===== src/rtl/io_unit.sv =====
`default_nettype none
// =============================================================================
// io_unit: DSKY UART bridge - 8N1 receiver feeding a <VVNN command parser,
// CPU-visible register file, and a 7-byte DISPLAY transmitter.
// Revision: 1.0
// =============================================================================
module io_unit #(
   parameter int CLKS_PER_BIT = 43
) (
   input  logic        clock,
   input  logic        reset,
   input  logic        rx,
   output logic        tx,
   input  logic [4:0]  IO_read_sel,
   output logic [14:0] IO_read_data,
   input  logic [4:0]  IO_write_sel,
   input  logic [14:0] IO_write_data,
   input  logic        IO_write_en
);
   localparam int              CW       = $clog2(CLKS_PER_BIT + 1);
   localparam logic [CW-1:0]   BIT_END  = CW'(CLKS_PER_BIT - 1);
   localparam logic [CW-1:0]   HALF_END = CW'(CLKS_PER_BIT / 2 - 1);

   localparam logic [1:0] U_IDLE = 2'd0, U_START = 2'd1, U_DATA = 2'd2, U_STOP = 2'd3;
   localparam logic [2:0] P_IDLE = 3'd0, P_VERB_HI = 3'd1, P_VERB_LO = 3'd2,
                          P_NOUN_HI = 3'd3, P_NOUN_LO = 3'd4;

   // ---------------- receiver ----------------
   logic          rx_meta, rx_sync, rx_prev;
   logic [1:0]    rx_state, rx_next;
   logic [CW-1:0] rx_cnt;
   logic [2:0]    rx_bit;
   logic [7:0]    rx_shift;
   logic          rx_valid;

   always_ff @(posedge clock) begin
      if (reset) begin
         rx_meta  <= 1'b1;
         rx_sync  <= 1'b1;
         rx_prev  <= 1'b1;
         rx_state <= U_IDLE;
      end else begin
         rx_meta  <= rx;
         rx_sync  <= rx_meta;
         rx_prev  <= rx_sync;
         rx_state <= rx_next;
      end
   end

   always_comb begin
      rx_next = rx_state;
      case (rx_state)
         U_IDLE:  if (rx_prev && !rx_sync) rx_next = U_START;
         U_START: if (rx_cnt == HALF_END) rx_next = rx_sync ? U_IDLE : U_DATA;
         U_DATA:  if (rx_cnt == BIT_END && rx_bit == 3'd7) rx_next = U_STOP;
         default: if (rx_cnt == BIT_END) rx_next = U_IDLE;
      endcase
   end

   always_ff @(posedge clock) begin
      if (reset) begin
         rx_cnt   <= '0;
         rx_bit   <= 3'd0;
         rx_shift <= 8'd0;
      end else begin
         if (rx_state == U_IDLE || rx_cnt == BIT_END ||
             (rx_state == U_START && rx_cnt == HALF_END))
            rx_cnt <= '0;
         else
            rx_cnt <= rx_cnt + 1'b1;
         if (rx_state == U_IDLE)
            rx_bit <= 3'd0;
         else if (rx_state == U_DATA && rx_cnt == BIT_END) begin
            rx_shift <= {rx_sync, rx_shift[7:1]};
            rx_bit   <= rx_bit + 3'd1;
         end
      end
   end

   // A low stop bit never raises rx_valid, so framing errors are silently dropped.
   always_comb rx_valid = (rx_state == U_STOP) && (rx_cnt == BIT_END) && rx_sync;

   // ---------------- command parser ----------------
   logic [2:0]  p_state, p_next;
   logic        is_open, is_digit, cmd_done;
   logic [2:0]  v_hi, v_lo, n_hi;
   logic [14:0] verb, noun;
   logic        new_cmd;

   always_comb begin
      is_open  = (rx_shift == 8'h3C);
      is_digit = (rx_shift[7:3] == 5'b00110);
   end

   always_ff @(posedge clock) begin
      if (reset) p_state <= P_IDLE;
      else       p_state <= p_next;
   end

   always_comb begin
      p_next = p_state;
      if (rx_valid) begin
         if (is_open)
            p_next = P_VERB_HI;
         else if (!is_digit || p_state == P_NOUN_LO)
            p_next = P_IDLE;
         else if (p_state != P_IDLE)
            p_next = p_state + 3'd1;
      end
   end

   always_comb cmd_done = rx_valid && !is_open && is_digit && (p_state == P_NOUN_LO);

   // ---------------- transmitter ----------------
   logic [1:0]    tx_state, tx_next;
   logic [CW-1:0] tx_cnt;
   logic [2:0]    tx_bit, tx_idx;
   logic [14:0]   tx_word;
   logic [7:0]    tx_byte;
   logic          tx_accept, tx_busy;

   always_comb tx_accept = IO_write_en && (IO_write_sel == 5'd8) && (tx_state == U_IDLE);

   always_ff @(posedge clock) begin
      if (reset) tx_state <= U_IDLE;
      else       tx_state <= tx_next;
   end

   always_comb begin
      tx_next = tx_state;
      case (tx_state)
         U_IDLE:  if (tx_accept) tx_next = U_START;
         U_START: if (tx_cnt == BIT_END) tx_next = U_DATA;
         U_DATA:  if (tx_cnt == BIT_END && tx_bit == 3'd7) tx_next = U_STOP;
         default: if (tx_cnt == BIT_END) tx_next = (tx_idx == 3'd6) ? U_IDLE : U_START;
      endcase
   end

   always_ff @(posedge clock) begin
      if (reset) begin
         tx_cnt  <= '0;
         tx_bit  <= 3'd0;
         tx_idx  <= 3'd0;
         tx_word <= 15'd0;
      end else begin
         if (tx_state == U_IDLE || tx_cnt == BIT_END) tx_cnt <= '0;
         else                                         tx_cnt <= tx_cnt + 1'b1;
         if (tx_accept) begin
            tx_word <= IO_write_data;
            tx_idx  <= 3'd0;
            tx_bit  <= 3'd0;
         end else if (tx_cnt == BIT_END) begin
            if (tx_state == U_DATA) tx_bit <= tx_bit + 3'd1;
            if (tx_state == U_STOP) tx_idx <= tx_idx + 3'd1;
         end
      end
   end

   always_comb begin
      case (tx_idx)
         3'd0:    tx_byte = 8'h3C;
         3'd1:    tx_byte = {5'b00110, tx_word[14:12]};
         3'd2:    tx_byte = {5'b00110, tx_word[11:9]};
         3'd3:    tx_byte = {5'b00110, tx_word[8:6]};
         3'd4:    tx_byte = {5'b00110, tx_word[5:3]};
         3'd5:    tx_byte = {5'b00110, tx_word[2:0]};
         default: tx_byte = 8'h3E;
      endcase
   end

   always_comb begin
      tx_busy = (tx_state != U_IDLE);
      case (tx_state)
         U_START: tx = 1'b0;
         U_DATA:  tx = tx_byte[tx_bit];
         default: tx = 1'b1;
      endcase
   end

   // ---------------- CPU register file ----------------
   logic [14:0] g_reg, ra_reg, rb_reg, atx_reg;

   always_ff @(posedge clock) begin
      if (reset) begin
         v_hi <= 3'd0;  v_lo <= 3'd0;  n_hi <= 3'd0;
         verb <= 15'd0; noun <= 15'd0; new_cmd <= 1'b0;
         g_reg <= 15'd0; ra_reg <= 15'd0; rb_reg <= 15'd0; atx_reg <= 15'd0;
      end else begin
         if (rx_valid && is_digit) begin
            if (p_state == P_VERB_HI) v_hi <= rx_shift[2:0];
            if (p_state == P_VERB_LO) v_lo <= rx_shift[2:0];
            if (p_state == P_NOUN_HI) n_hi <= rx_shift[2:0];
         end
         if (cmd_done) begin
            verb <= {9'd0, v_hi, v_lo};
            noun <= {9'd0, n_hi, rx_shift[2:0]};
         end
         // A completing command beats a simultaneous STATUS clear.
         if (cmd_done)                                      new_cmd <= 1'b1;
         else if (IO_write_en && IO_write_sel == 5'd2)      new_cmd <= 1'b0;
         if (IO_write_en) begin
            case (IO_write_sel)
               5'd3:    g_reg   <= IO_write_data;
               5'd4:    ra_reg  <= IO_write_data;
               5'd5:    rb_reg  <= IO_write_data;
               5'd6:    atx_reg <= IO_write_data;
               default: ;
            endcase
         end
      end
   end

   always_comb begin
      case (IO_read_sel)
         5'd0:    IO_read_data = verb;
         5'd1:    IO_read_data = noun;
         5'd2:    IO_read_data = {13'd0, tx_busy, new_cmd};
         5'd3:    IO_read_data = g_reg;
         5'd4:    IO_read_data = ra_reg;
         5'd5:    IO_read_data = rb_reg;
         5'd6:    IO_read_data = atx_reg;
         default: IO_read_data = 15'd0;
      endcase
   end
endmodule
`default_nettype wire


===== config.mk =====
export PLATFORM = ihp-sg13g2
export DESIGN_NAME = io_unit
export DESIGN_NICKNAME = d
export VERILOG_FILES = /design/src/rtl/io_unit.sv
export SDC_FILE = /design/constraint.sdc
export NUM_CORES = 1
export LEC_CHECK = 0
export ABC_CLOCK_PERIOD_IN_PS = 1300
export BUFFER_PORTS_ARGS = -buffer_cell sg13g2_buf_2
export CORE_ASPECT_RATIO = 1.5
export CORE_MARGIN = 17
export CORE_UTILIZATION = 34
export CTS_CLUSTER_DIAMETER = 120
export DETAILED_ROUTE_END_ITERATION = 6
export GPL_TIMING_DRIVEN = 0
export PLACE_DENSITY_LB_ADDON = 0.05
export SLEW_MARGIN = 10
export SYNTH_ARGS = -nofsm -noshare
export SYNTH_HDL_FRONTEND = slang
export SYNTH_SLANG_ARGS = --single-unit

===== constraint.sdc =====
create_clock -name clock -period 1.3 [get_ports clock]
set_input_delay 0.065 -clock clock [delete_from_list [all_inputs] [get_ports clock]]
set_output_delay 0.065 -clock clock [all_outputs]
set_load 0.005 [all_outputs]

==> results of run 1 <==
kinds of logic after synthesis:
| family | count (synthesis) |
|---|---|
| and+or+nand+nor | 347 |
| other | 1 |
| muxes | 24 |
| DFF | 136 |
| xor gates and xnor gates | 16 |
| buffers and inverters | 77 |
| AOI/OAI and AO/OA | 152 |
what timing repair did:
item | 4_1_cts | 5_1_grt
cloned | 0 | 0
pin swaps | 12 | 14
resized for setup | 35 | 25
setup buffers | 31 | 16
setup endpoints to repair | 48 | 52
hold buffers | 16 | 0
hold endpoints to repair | 76 | 0
metal layers:
metal / global-route usage / wire (µm) / part of all wire / vias up
Metal1: - / - / - / 3155
Metal2: 0.209 / 16700 / 0.59 / 2696
Metal3: 0.104 / 10800 / 0.38 / 114
Metal4: 0.00146 / 871 / 0.031 / 0
Metal5: 0 / 0 / 0 / -
how the worst max path moves through the flow:
| stage | startpoint | endpoint | slack (ps) | cells past startpoint |
|---|---|---|---|---|
| floorplan | rx_cnt[3]$_SDFF_PP0_ | verb[1]$_SDFFE_PP0P_ | 90 | 8 |
| global placement | rx_cnt[3]$_SDFF_PP0_ | v_hi[2]$_SDFFE_PP0P_ | -130 | 6 |
| detailed placement | rx_cnt[3]$_SDFF_PP0_ | verb[1]$_SDFFE_PP0P_ | -300 | 9 |
| CTS | tx_idx[2]$_SDFFE_PP0P_ | tx | -100 | 8 |
| global route | tx_idx[2]$_SDFFE_PP0P_ | tx | -230 | 8 |
| finish | tx_idx[0]$_SDFFE_PP0P_ | tx | -110 | 8 |
power by group:
group          switching (mW)  total, mW  internal, mW
Sequential            0.00841       5.70          5.69
Combinational           0.194      0.285        0.0906
Clock                    1.57       5.23          3.66
stage by stage:
stage / instances / instance area, µm² / hold WS, ps
floorplan: 888 / 13400 / 170
global placement: 930 / 13800 / 232
detailed placement: 964 / 14000 / 231
finish: 1074 / 16400 / 93.4
CTS: 1065 / 16200 / 63.9
global route: 1074 / 16400 / 88.1
Yosys cell counts (all sizes together):
| master | count | area (µm²) |
|---|---|---|
| or3 | 4 | 50.8 |
| nor2b | 38 | 359 |
| o21ai | 11 | 99.8 |
| a22oi | 40 | 434 |
| or2 | 4 | 36.3 |
| xor2 | 9 | 131 |
| nand2 | 189 | 1370 |
| buf | 63 | 599 |
| nand3 | 20 | 181 |
| nand3b | 2 | 25.4 |
| a221oi | 5 | 72.6 |
| nand2b | 10 | 102 |
| tiehi | 1 | 7.26 |
| mux2 | 24 | 435 |
| and4 | 3 | 43.5 |
| a21oi | 96 | 871 |
| nor2 | 32 | 236 |
| nor3 | 11 | 114 |
| xnor2 | 7 | 102 |
| and3 | 4 | 50.8 |
| dfrbpq | 136 | 6660 |
| inv | 14 | 78.0 |
| nor4 | 7 | 131 |
| nand4 | 14 | 152 |
| and2 | 9 | 81.6 |
worst max-delay path, delay by kind of cell (launching register included):
family                 cells  cell delay [ps]
AOI/OAI and AO/OA          2              210
buffers and inverters      3              330
DFF                        1              200
and+or+nand+nor            3              240
cell type report:
type / instances / area [µm²] / share of cell area
inverters: 14 / 78.0 / 0.00474
multi-input cells: 539 / 5150 / 0.313
clock inverters: 8 / 43.5 / 0.00265
clock buffers: 49 / 1500 / 0.0915
flip-flops and latches: 136 / 6680 / 0.406
repair buffers: 134 / 1440 / 0.0877
tie cells: 136 / 987 / 0.0600
plain buffers: 58 / 564 / 0.0343
==> out/results.ini, run 1 <==
[logic_synthesis]
synthMuxAreaShare = 0.0350
synth-simple-area-share = 0.236
synth_compound_area_frac = 0.119
postSynthAreaPerCell_um2 = 16.5
ys_ff_latch = 136
ys_seq_area_frac = 0.536
yosysUniqueCellTypes = 35
syn_inst = 753
synth_comb_area_leader = simple AND/OR/NAND/NOR gates
ys_warn_count = 1
netlist_area_um2 = 12400
synth_xor_area_frac = 0.0187

[layout]
final_util = 0.459
area_delta_synth_final_pct = 32.3
nFillCells = 2173
final_common_cell = nand2_1
drive_above_1_share = 0.163
nNetsFinal = 1097
antenna_cells = 0
layout_common_cells = nand2_1, tiehi, dfrbpq_1

[route]
post_drt_wl_per_cell_um = 26.4
drt_wl_total_um = 28300
drt_iter0_markers = 256
num_vias = 5965
viasPerCell = 5.55
ant_nets = 0
drc_errors = 0
dr.pass1.iters = 4

[cts]
cts_max_level = 5
clkLatencyLatePin_ps = 370
cts_sinks = 136
cts_buffers = 49
cts_tree = done
clockRootBuffer = buf_8
cts_max_path_buffers = 3
clkTransAtPathRegs_ps = 30

[grt]
grt_pass1_wl_um = 43400
antenna_found_initial = 0
grt_util_all_layers = 0.0757
grt_pass1_vias = 6161
grt_start_max_net_pins = 17
overflow = 0

[floorplanning]
die_h_um = 268
tap_cells = 0
num_rows = 61
start_util = 0.347
core_area_um2 = 35900
die_area_um2 = 51000
pin_count = 45
die_w_um = 190

[power_and_ir_drop]
leakage_nw = 1300
vdd_drop_max_v = 0.0172
p_total_mw = 11.2
power_density_nw_per_um2 = 682

[sta]
postLayoutSetupSlackWorst_ps = -112
min_period_ps = 1410
fmax_ghz = 0.708
fin_crit_sh = 1.09
worst_slew_pin_slew_ps = 326
rsz0062_at_grt = true
max_slew_margin = 0.870
drv_fanout = 1
finalSetupViolCount = 10
clock_skew_ps = 4.36
setup_tns_ps = -292
maxSlewViolCount = 0
hold_violations = 0

[setup_path]
worstPathCellList = buf_2 -> buf_4 -> nor2b_2 -> a22oi_1 -> nor2_1 -> nor3_1 -> a221oi_1 -> buf_2
cp-end-kind = primary output
r2r_cells = 9
slowest_stage = dfrbpq_1
timing.rr.end = verb[1]$_SDFFE_PP0P_
reg2reg_slack_ps = -30
path_class = reg -> out
required_ps = 1240
crit_arrival_ps = 1350
critPathMaxFanout = 8
r2r_start = rx_cnt[1]$_SDFF_PP0_
max_stage_delay_ps = 200
worst_setup_path_start_kind = flip-flop
cp_common_cell = buf_2

[run_status]
violations = max-fanout violations, negative setup slack
status = finished, violations left

[flow_run]
drv_cap = 0

[place]
dp_slack_ps = -296
place.gp.congestion = 0.471
port-buffer-count = 42
post-dp-hpwl_um = 21600

[min_path]
min_to = p_state[0]$_SDFFE_PP0P_
hp-start = reset
hold_path_depth = 3
min_path_type = in -> reg

No activity file was read; power rests on OpenSTA's default activity.
==> run 2: changes to the inputs <==
--- a/config.mk
+++ b/config.mk
@@ -9,7 +9,7 @@
 export BUFFER_PORTS_ARGS = -buffer_cell sg13g2_buf_2
 export CORE_ASPECT_RATIO = 1.5
 export CORE_MARGIN = 17
-export CORE_UTILIZATION = 34
+export CORE_UTILIZATION = 40
 export CTS_CLUSTER_DIAMETER = 120
 export DETAILED_ROUTE_END_ITERATION = 6
 export GPL_TIMING_DRIVEN = 0
==> run 2 against run 1 <==
Net effect:
- the flow still finishes with violations (max-fanout violations, negative setup slack)
- clock-buffer cell count is the same
- routed wire length decreased by 1.9%
- hold slack worse by 28 ps
- global-route usage increased by 0.98 points
- utilization increased by 8.4 points
- flip-flop and latch count stayed put
- sequential power about the same
- non-clock buffer count increased by 3
- final area is 0.19% higher
- sequential share of layout area is 0.076 points lower
- combinational power up 1%
- largest cell class unchanged
==> out/results.ini, run 2 (synthesized netlist as in run 1, its figures left out) <==
[power_and_ir_drop]
p_sw_frac = 0.156  ; -0.00206
p_total_mw = 11.2  ; -0.20%
power.share.sequential = 0.509  ; about the same
p_comb_frac = 0.026  ; about the same
leakage_nw = 962  ; -26%
p_int_mw = 9.45  ; about the same
power_density_nw_per_um2 = 679  ; -0.39%
vdd_drop_max_v = 0.0202  ; +18%
p_clk_frac = 0.465  ; about the same
power.net_switching_mw = 1.74  ; -1.5%

[grt]
grt_pass1_vias = 6162  ; +0.016%
overflow = 0  ; unchanged
grt_pass1_wl_um = 42500  ; -2.1%
grt_start_max_net_pins = 17  ; unchanged
grt_util_all_layers = 0.0855  ; +0.00978
antenna_found_initial = 0  ; unchanged

[floorplanning]
pin_count = 45  ; unchanged
num_rows = 56  ; -8.2%
start_util = 0.409  ; +0.0625
die_h_um = 250  ; -6.8%
core_area_um2 = 30400  ; -15%
die_w_um = 178  ; -6.4%
tap_cells = 0  ; unchanged
die_area_um2 = 44500  ; -13%

[layout]
nNetsFinal = 1100  ; +0.27%
fin_area_um2 = 16500  ; +0.19%
antenna_cells = 0  ; unchanged
layout_common_cells = nand2_1, tiehi, dfrbpq_1
final_util = 0.542  ; +0.0837
drive_above_1_share = 0.162  ; -0.00138
nFillCells = 1713  ; -21%
multi_input_area_um2 = 5140  ; -0.21%
regArea_um2 = 6680  ; unchanged
finalNonFillerCells = 1077  ; +0.28%
final_common_cell = nand2_1
area_delta_synth_final_pct = 32.6

[place]
dp_slack_ps = -278  ; +18.0 ps
dp_cells = 964  ; unchanged
placedInstanceArea_um2 = 14000  ; unchanged
place.gp.congestion = 0.475  ; +0.85%
post-dp-hpwl_um = 20800  ; -3.7%
port-buffer-count = 42  ; unchanged

[setup_path]
critPathMaxFanout = 7  ; -1
required_ps = 1240  ; about the same
path_class = reg -> out
cp-end-kind = primary output
crit_arrival_ps = 1320  ; -30 ps
worst_setup_path_start_kind = flip-flop

[sta]
finalSetupViolCount = 9  ; -1
worst_slew_pin_slew_ps = 351  ; +25.1 ps
min_period_ps = 1390  ; -25.1 ps
setup_tns_ps = -161  ; +131 ps
fin_crit_sh = 1.07  ; -0.0193
rsz0062_at_grt = true
max_slew_margin = 0.860  ; -0.0100
fmax_ghz = 0.721  ; +1.8%
maxSlewViolCount = 0  ; unchanged
fin_hold_ws_ps = 65.5  ; -27.9 ps
clock_skew_ps = 9.23  ; +4.87 ps
postLayoutSetupSlackWorst_ps = -86.5  ; +25.1 ps
drv_fanout = 1  ; unchanged
hold_violations = 0  ; unchanged

[route]
ant_nets = 0  ; unchanged
viasPerCell = 5.60  ; +0.77%
drc_errors = 0  ; unchanged
drt_wl_total_um = 27800  ; -1.9%
dr.pass1.iters = 4  ; unchanged
post_drt_wl_per_cell_um = 25.8  ; -2.1%
num_vias = 6028  ; +1.1%
drt_iter0_markers = 287  ; +12%

[min_path]
min_path_type = in -> reg

[cts]
clockRootBuffer = buf_8
cts_max_level = 5  ; unchanged
cts_buffers = 49  ; unchanged
clkTransAtPathRegs_ps = 30  ; about the same
clkLatencyLatePin_ps = 370  ; about the same
cts_sinks = 136  ; unchanged
cts_max_path_buffers = 3  ; unchanged
cts_tree = done

[flow_run]
drv_cap = 0  ; unchanged

[run_status]
violations = max-fanout violations, negative setup slack
status = finished, violations left

==> run 2: changes by cell type in the layout (fill, tap and decap cells not counted), sizes merged <==
| cell | before | now |
|---|---|---|
| buf | 225 | 227 |
| dlygate4sd3 | 16 | 17 |
==> run 2: critical path, stage by stage (launching register included) <==
cell and delay [ps]:
dfrbpq_2 190, buf_8 80, buf_16 70, nor2b_2 90
a22oi_1 90, nor2b_1 80, o21ai_1 80, a221oi_1 160
buf_2 120
==> run 2: worst paths after layout <==
path                          start                   end  slack [ps]  cells after the start
max          tx_idx[2]$_SDFFE_PP0P_                    tx         -90                      8
min                           reset  rx_cnt[5]$_SDFF_PP0_          70                      4
min reg2reg    tx_cnt[0]$_SDFF_PP0_  tx_cnt[0]$_SDFF_PP0_         280                      1
max reg2reg    rx_cnt[5]$_SDFF_PP0_  verb[5]$_SDFFE_PP0P_         -20                      9
==> run 2: layer usage <==
metal   vias up  track usage  routed length, µm
Metal4        0      0.00280                904
Metal5        -            0                  0
Metal2     2742        0.233              16100
Metal1     3164            -                  -
Metal3      122        0.118              10800
==> run 2: what timing repair did <==
item,in CTS,in global routing
pin swaps,8,18
resized for setup,26,32
hold buffers,16,1
endpoints found under the setup margin,50,54
hold endpoints to repair,76,1
setup buffers,32,21
==> run 2: final cells by class <==
class                           instances  area share
Sequential cell                       136       0.405
Multi-Input combinational cell        539       0.312
Clock buffer                           49      0.0913
Timing Repair Buffer                  136      0.0893
Tie cell                              136      0.0599
Buffer                                 59      0.0350
Inverter                               14     0.00473
Clock inverter                          8     0.00264
==> run 2: power by group through the flow <==
| stage | Sequential [mW] | Clock [mW] | Combinational (mW) |
|---|---|---|---|
| 3_5_place_dp | 5.74 | 0 | 0.244 |
| 5_1_grt | 5.70 | 5.46 | 0.324 |
| 3_3_place_gp | 5.74 | 0 | 0.222 |
| 4_1_cts | 5.70 | 5.24 | 0.277 |
| 6_report | 5.70 | 5.20 | 0.289 |
| 2_1_floorplan | 5.74 | 0 | 0.124 |
==> run 3: changes to the inputs <==
--- a/config.mk
+++ b/config.mk
@@ -13,7 +13,7 @@
 export CTS_CLUSTER_DIAMETER = 120
 export DETAILED_ROUTE_END_ITERATION = 6
 export GPL_TIMING_DRIVEN = 0
-export PLACE_DENSITY_LB_ADDON = 0.05
+export PLACE_DENSITY = 0.64
 export SLEW_MARGIN = 10
 export SYNTH_ARGS = -nofsm -noshare
 export SYNTH_HDL_FRONTEND = slang
==> run 3 against run 2 <==
Net effect:
- clock skew decreased by 2.8 ps
- the run still ends with max-fanout violations, negative setup slack unresolved
- register-to-register slack improved by 40 ps
- power shrank 0.15%
- final area is 1.3% lower
- utilization decreased by 0.70 points
- routed wire length shrank 6.8%
- non-clock buffer count down 11
- critical path depth fell by 2
- hold slack improved by 24 ps
- setup slack improved by 55 ps
- sequential share of layout area up 0.51 points
- highest routed layer unchanged
- critical path type unchanged
==> out/results.ini, run 3 (synthesized netlist as in run 1, its figures left out) <==
[sta]
max_slew_margin = 0.859  ; -0.00102
setup_tns_ps = -31.4  ; +130 ps
drv_fanout = 1  ; unchanged
fin_crit_sh = 1.02  ; -0.0423
min_period_ps = 1330  ; -55.0 ps
postLayoutSetupSlackWorst_ps = -31.4  ; +55.0 ps
fmax_ghz = 0.751  ; +4.1%
maxSlewViolCount = 0  ; unchanged
finalSetupViolCount = 1  ; -8
fin_hold_ws_ps = 90.0  ; +24.4 ps
rsz0062_at_grt = true
worst_slew_pin_slew_ps = 353  ; +2.56 ps
hold_violations = 0  ; unchanged
clock_skew_ps = 6.47  ; -2.75 ps

[power_and_ir_drop]
leakage_nw = 975  ; +1.3%
power.net_switching_mw = 1.73  ; -0.68%
power.share.sequential = 0.510  ; about the same
p_sw_frac = 0.155  ; -0.000837
p_int_mw = 9.44  ; about the same
vdd_drop_max_v = 0.00780  ; -61%
power_density_nw_per_um2 = 687  ; +1.2%
p_comb_frac = 0.025  ; about the same
p_clk_frac = 0.465  ; about the same

[floorplanning]
die_area_um2 = 44500  ; unchanged
pin_count = 45  ; unchanged
tap_cells = 0  ; unchanged
die_h_um = 250  ; unchanged
core_area_um2 = 30400  ; unchanged
die_w_um = 178  ; unchanged
start_util = 0.409  ; unchanged
num_rows = 56  ; unchanged

[layout]
nFillCells = 1709  ; -0.23%
finalNonFillerCells = 1066  ; -1.0%
area_delta_synth_final_pct = 30.9
nNetsFinal = 1089  ; -1.0%
final_util = 0.535  ; -0.00705
drive_above_1_share = 0.150  ; -0.0115
regArea_um2 = 6670  ; about the same
layout_common_cells = nand2_1, tiehi, dfrbpq_1
final_common_cell = nand2_1
antenna_cells = 0  ; unchanged
multi_input_area_um2 = 5100  ; -0.74%

[grt]
antenna_found_initial = 0  ; unchanged
grt_util_all_layers = 0.0797  ; -0.00583
grt_pass1_vias = 5778  ; -6.2%
overflow = 0  ; unchanged
grt_start_max_net_pins = 17  ; unchanged
grt_pass1_wl_um = 39600  ; -6.9%

[cts]
cts_buffers = 49  ; unchanged
cts_max_path_buffers = 3  ; unchanged
cts_max_level = 5  ; unchanged
cts_sinks = 136  ; unchanged
clockRootBuffer = buf_8
clkTransAtPathRegs_ps = 20  ; about the same
clkLatencyLatePin_ps = 370  ; about the same
cts_tree = done

[setup_path]
critPathMaxFanout = 8  ; +1
cp-end-kind = primary output
required_ps = 1240  ; about the same
worst_setup_path_start_kind = flip-flop
crit_arrival_ps = 1270  ; -50 ps
path_class = reg -> out
reg2reg_slack_ps = 20  ; +40 ps

[route]
drt_iter0_markers = 394  ; +37%
viasPerCell = 5.64  ; +0.76%
drt-metal2-wl_um = 15700  ; -2.7%
drc_errors = 0  ; unchanged
wl_metal4_um = 1230  ; +36%
wl_metal3_um = 8980  ; -17%
drt_wl_total_um = 25900  ; -6.8%
dr.pass1.iters = 4  ; unchanged
num_vias = 6012  ; -0.27%
ant_nets = 0  ; unchanged
post_drt_wl_per_cell_um = 24.3  ; -5.9%

[min_path]
min_path_type = in -> reg

[run_status]
violations = max-fanout violations, negative setup slack
status = finished, violations left

[flow_run]
drv_cap = 0  ; unchanged

[place]
place.gp.congestion = 0.448  ; -5.7%
port-buffer-count = 42  ; unchanged
post-dp-hpwl_um = 19600  ; -6.0%
dp_cells = 964  ; unchanged

run 3: changes by cell type in the layout (fill, tap and decap cells not counted), sizes merged:
cell	delta
buf	-10
dlygate4sd3	-1
run 3: worst max-delay path, stage by stage, from the launching register on:
cell and delay [ps]:
dfrbpq_2 190, buf_8 90, nor2b_2 90, a221oi_1 180
o21ai_1 100, a221oi_1 140, buf_2 110
run 3: final timing paths:
check	startpoint	endpoint	cells after the start
worst max-delay path	tx_idx[1]$_SDFFE_PP0P_	tx	6
worst min-delay path	IO_write_sel[2]	new_cmd$_SDFFE_PP0P_	5
worst max register to register	rx_cnt[2]$_SDFF_PP0_	verb[4]$_SDFFE_PP0P_	9
worst min register to register	rx_meta$_SDFF_PP1_	rx_sync$_SDFF_PP1_	1
run 3: cell type report:
type	instances	area share
Sequential cell	136	0.410
Multi-Input combinational cell	539	0.314
Clock buffer	49	0.0925
Timing Repair Buffer	125	0.0810
Tie cell	136	0.0607
Buffer	59	0.0342
Inverter	14	0.00491
Clock inverter	8	0.00268
run 3: metal layers:
layer | vias up | GRT usage | share of wire
Metal5 | - | 0 | 0
Metal4 | 0 | 0.00170 | 0.047
Metal3 | 168 | 0.101 | 0.35
Metal2 | 2695 | 0.230 | 0.61
Metal1 | 3149 | - | -
run 3: per-stage QoR:
stage	area, µm²	setup WS, ps	total power, mW
after floorplan	13400	91.5	5.86
after global placement	13800	-76.5	5.96
after detailed placement	14000	-254	5.98
after CTS	16100	-19.2	11.2
after global routing	16300	-165	11.5
final	16300	-31.4	11.2
run 3: repair_timing:
item / in CTS / in global routing
pin swaps: 12 / 11
gates resized for setup: 32 / 12
hold buffers: 16 / 0
setup buffers: 16 / 17
hold endpoints to repair: 76 / 0
setup endpoints to repair: 47 / 42
run 3: power by group through the flow:
stage | clock, mW | combinational (mW) | sequential [mW]
6_report | 5.20 | 0.281 | 5.70
5_1_grt | 5.46 | 0.313 | 5.70
4_1_cts | 5.24 | 0.273 | 5.70
3_5_place_dp | 0 | 0.240 | 5.74
3_3_place_gp | 0 | 0.221 | 5.74
2_1_floorplan | 0 | 0.124 | 5.74
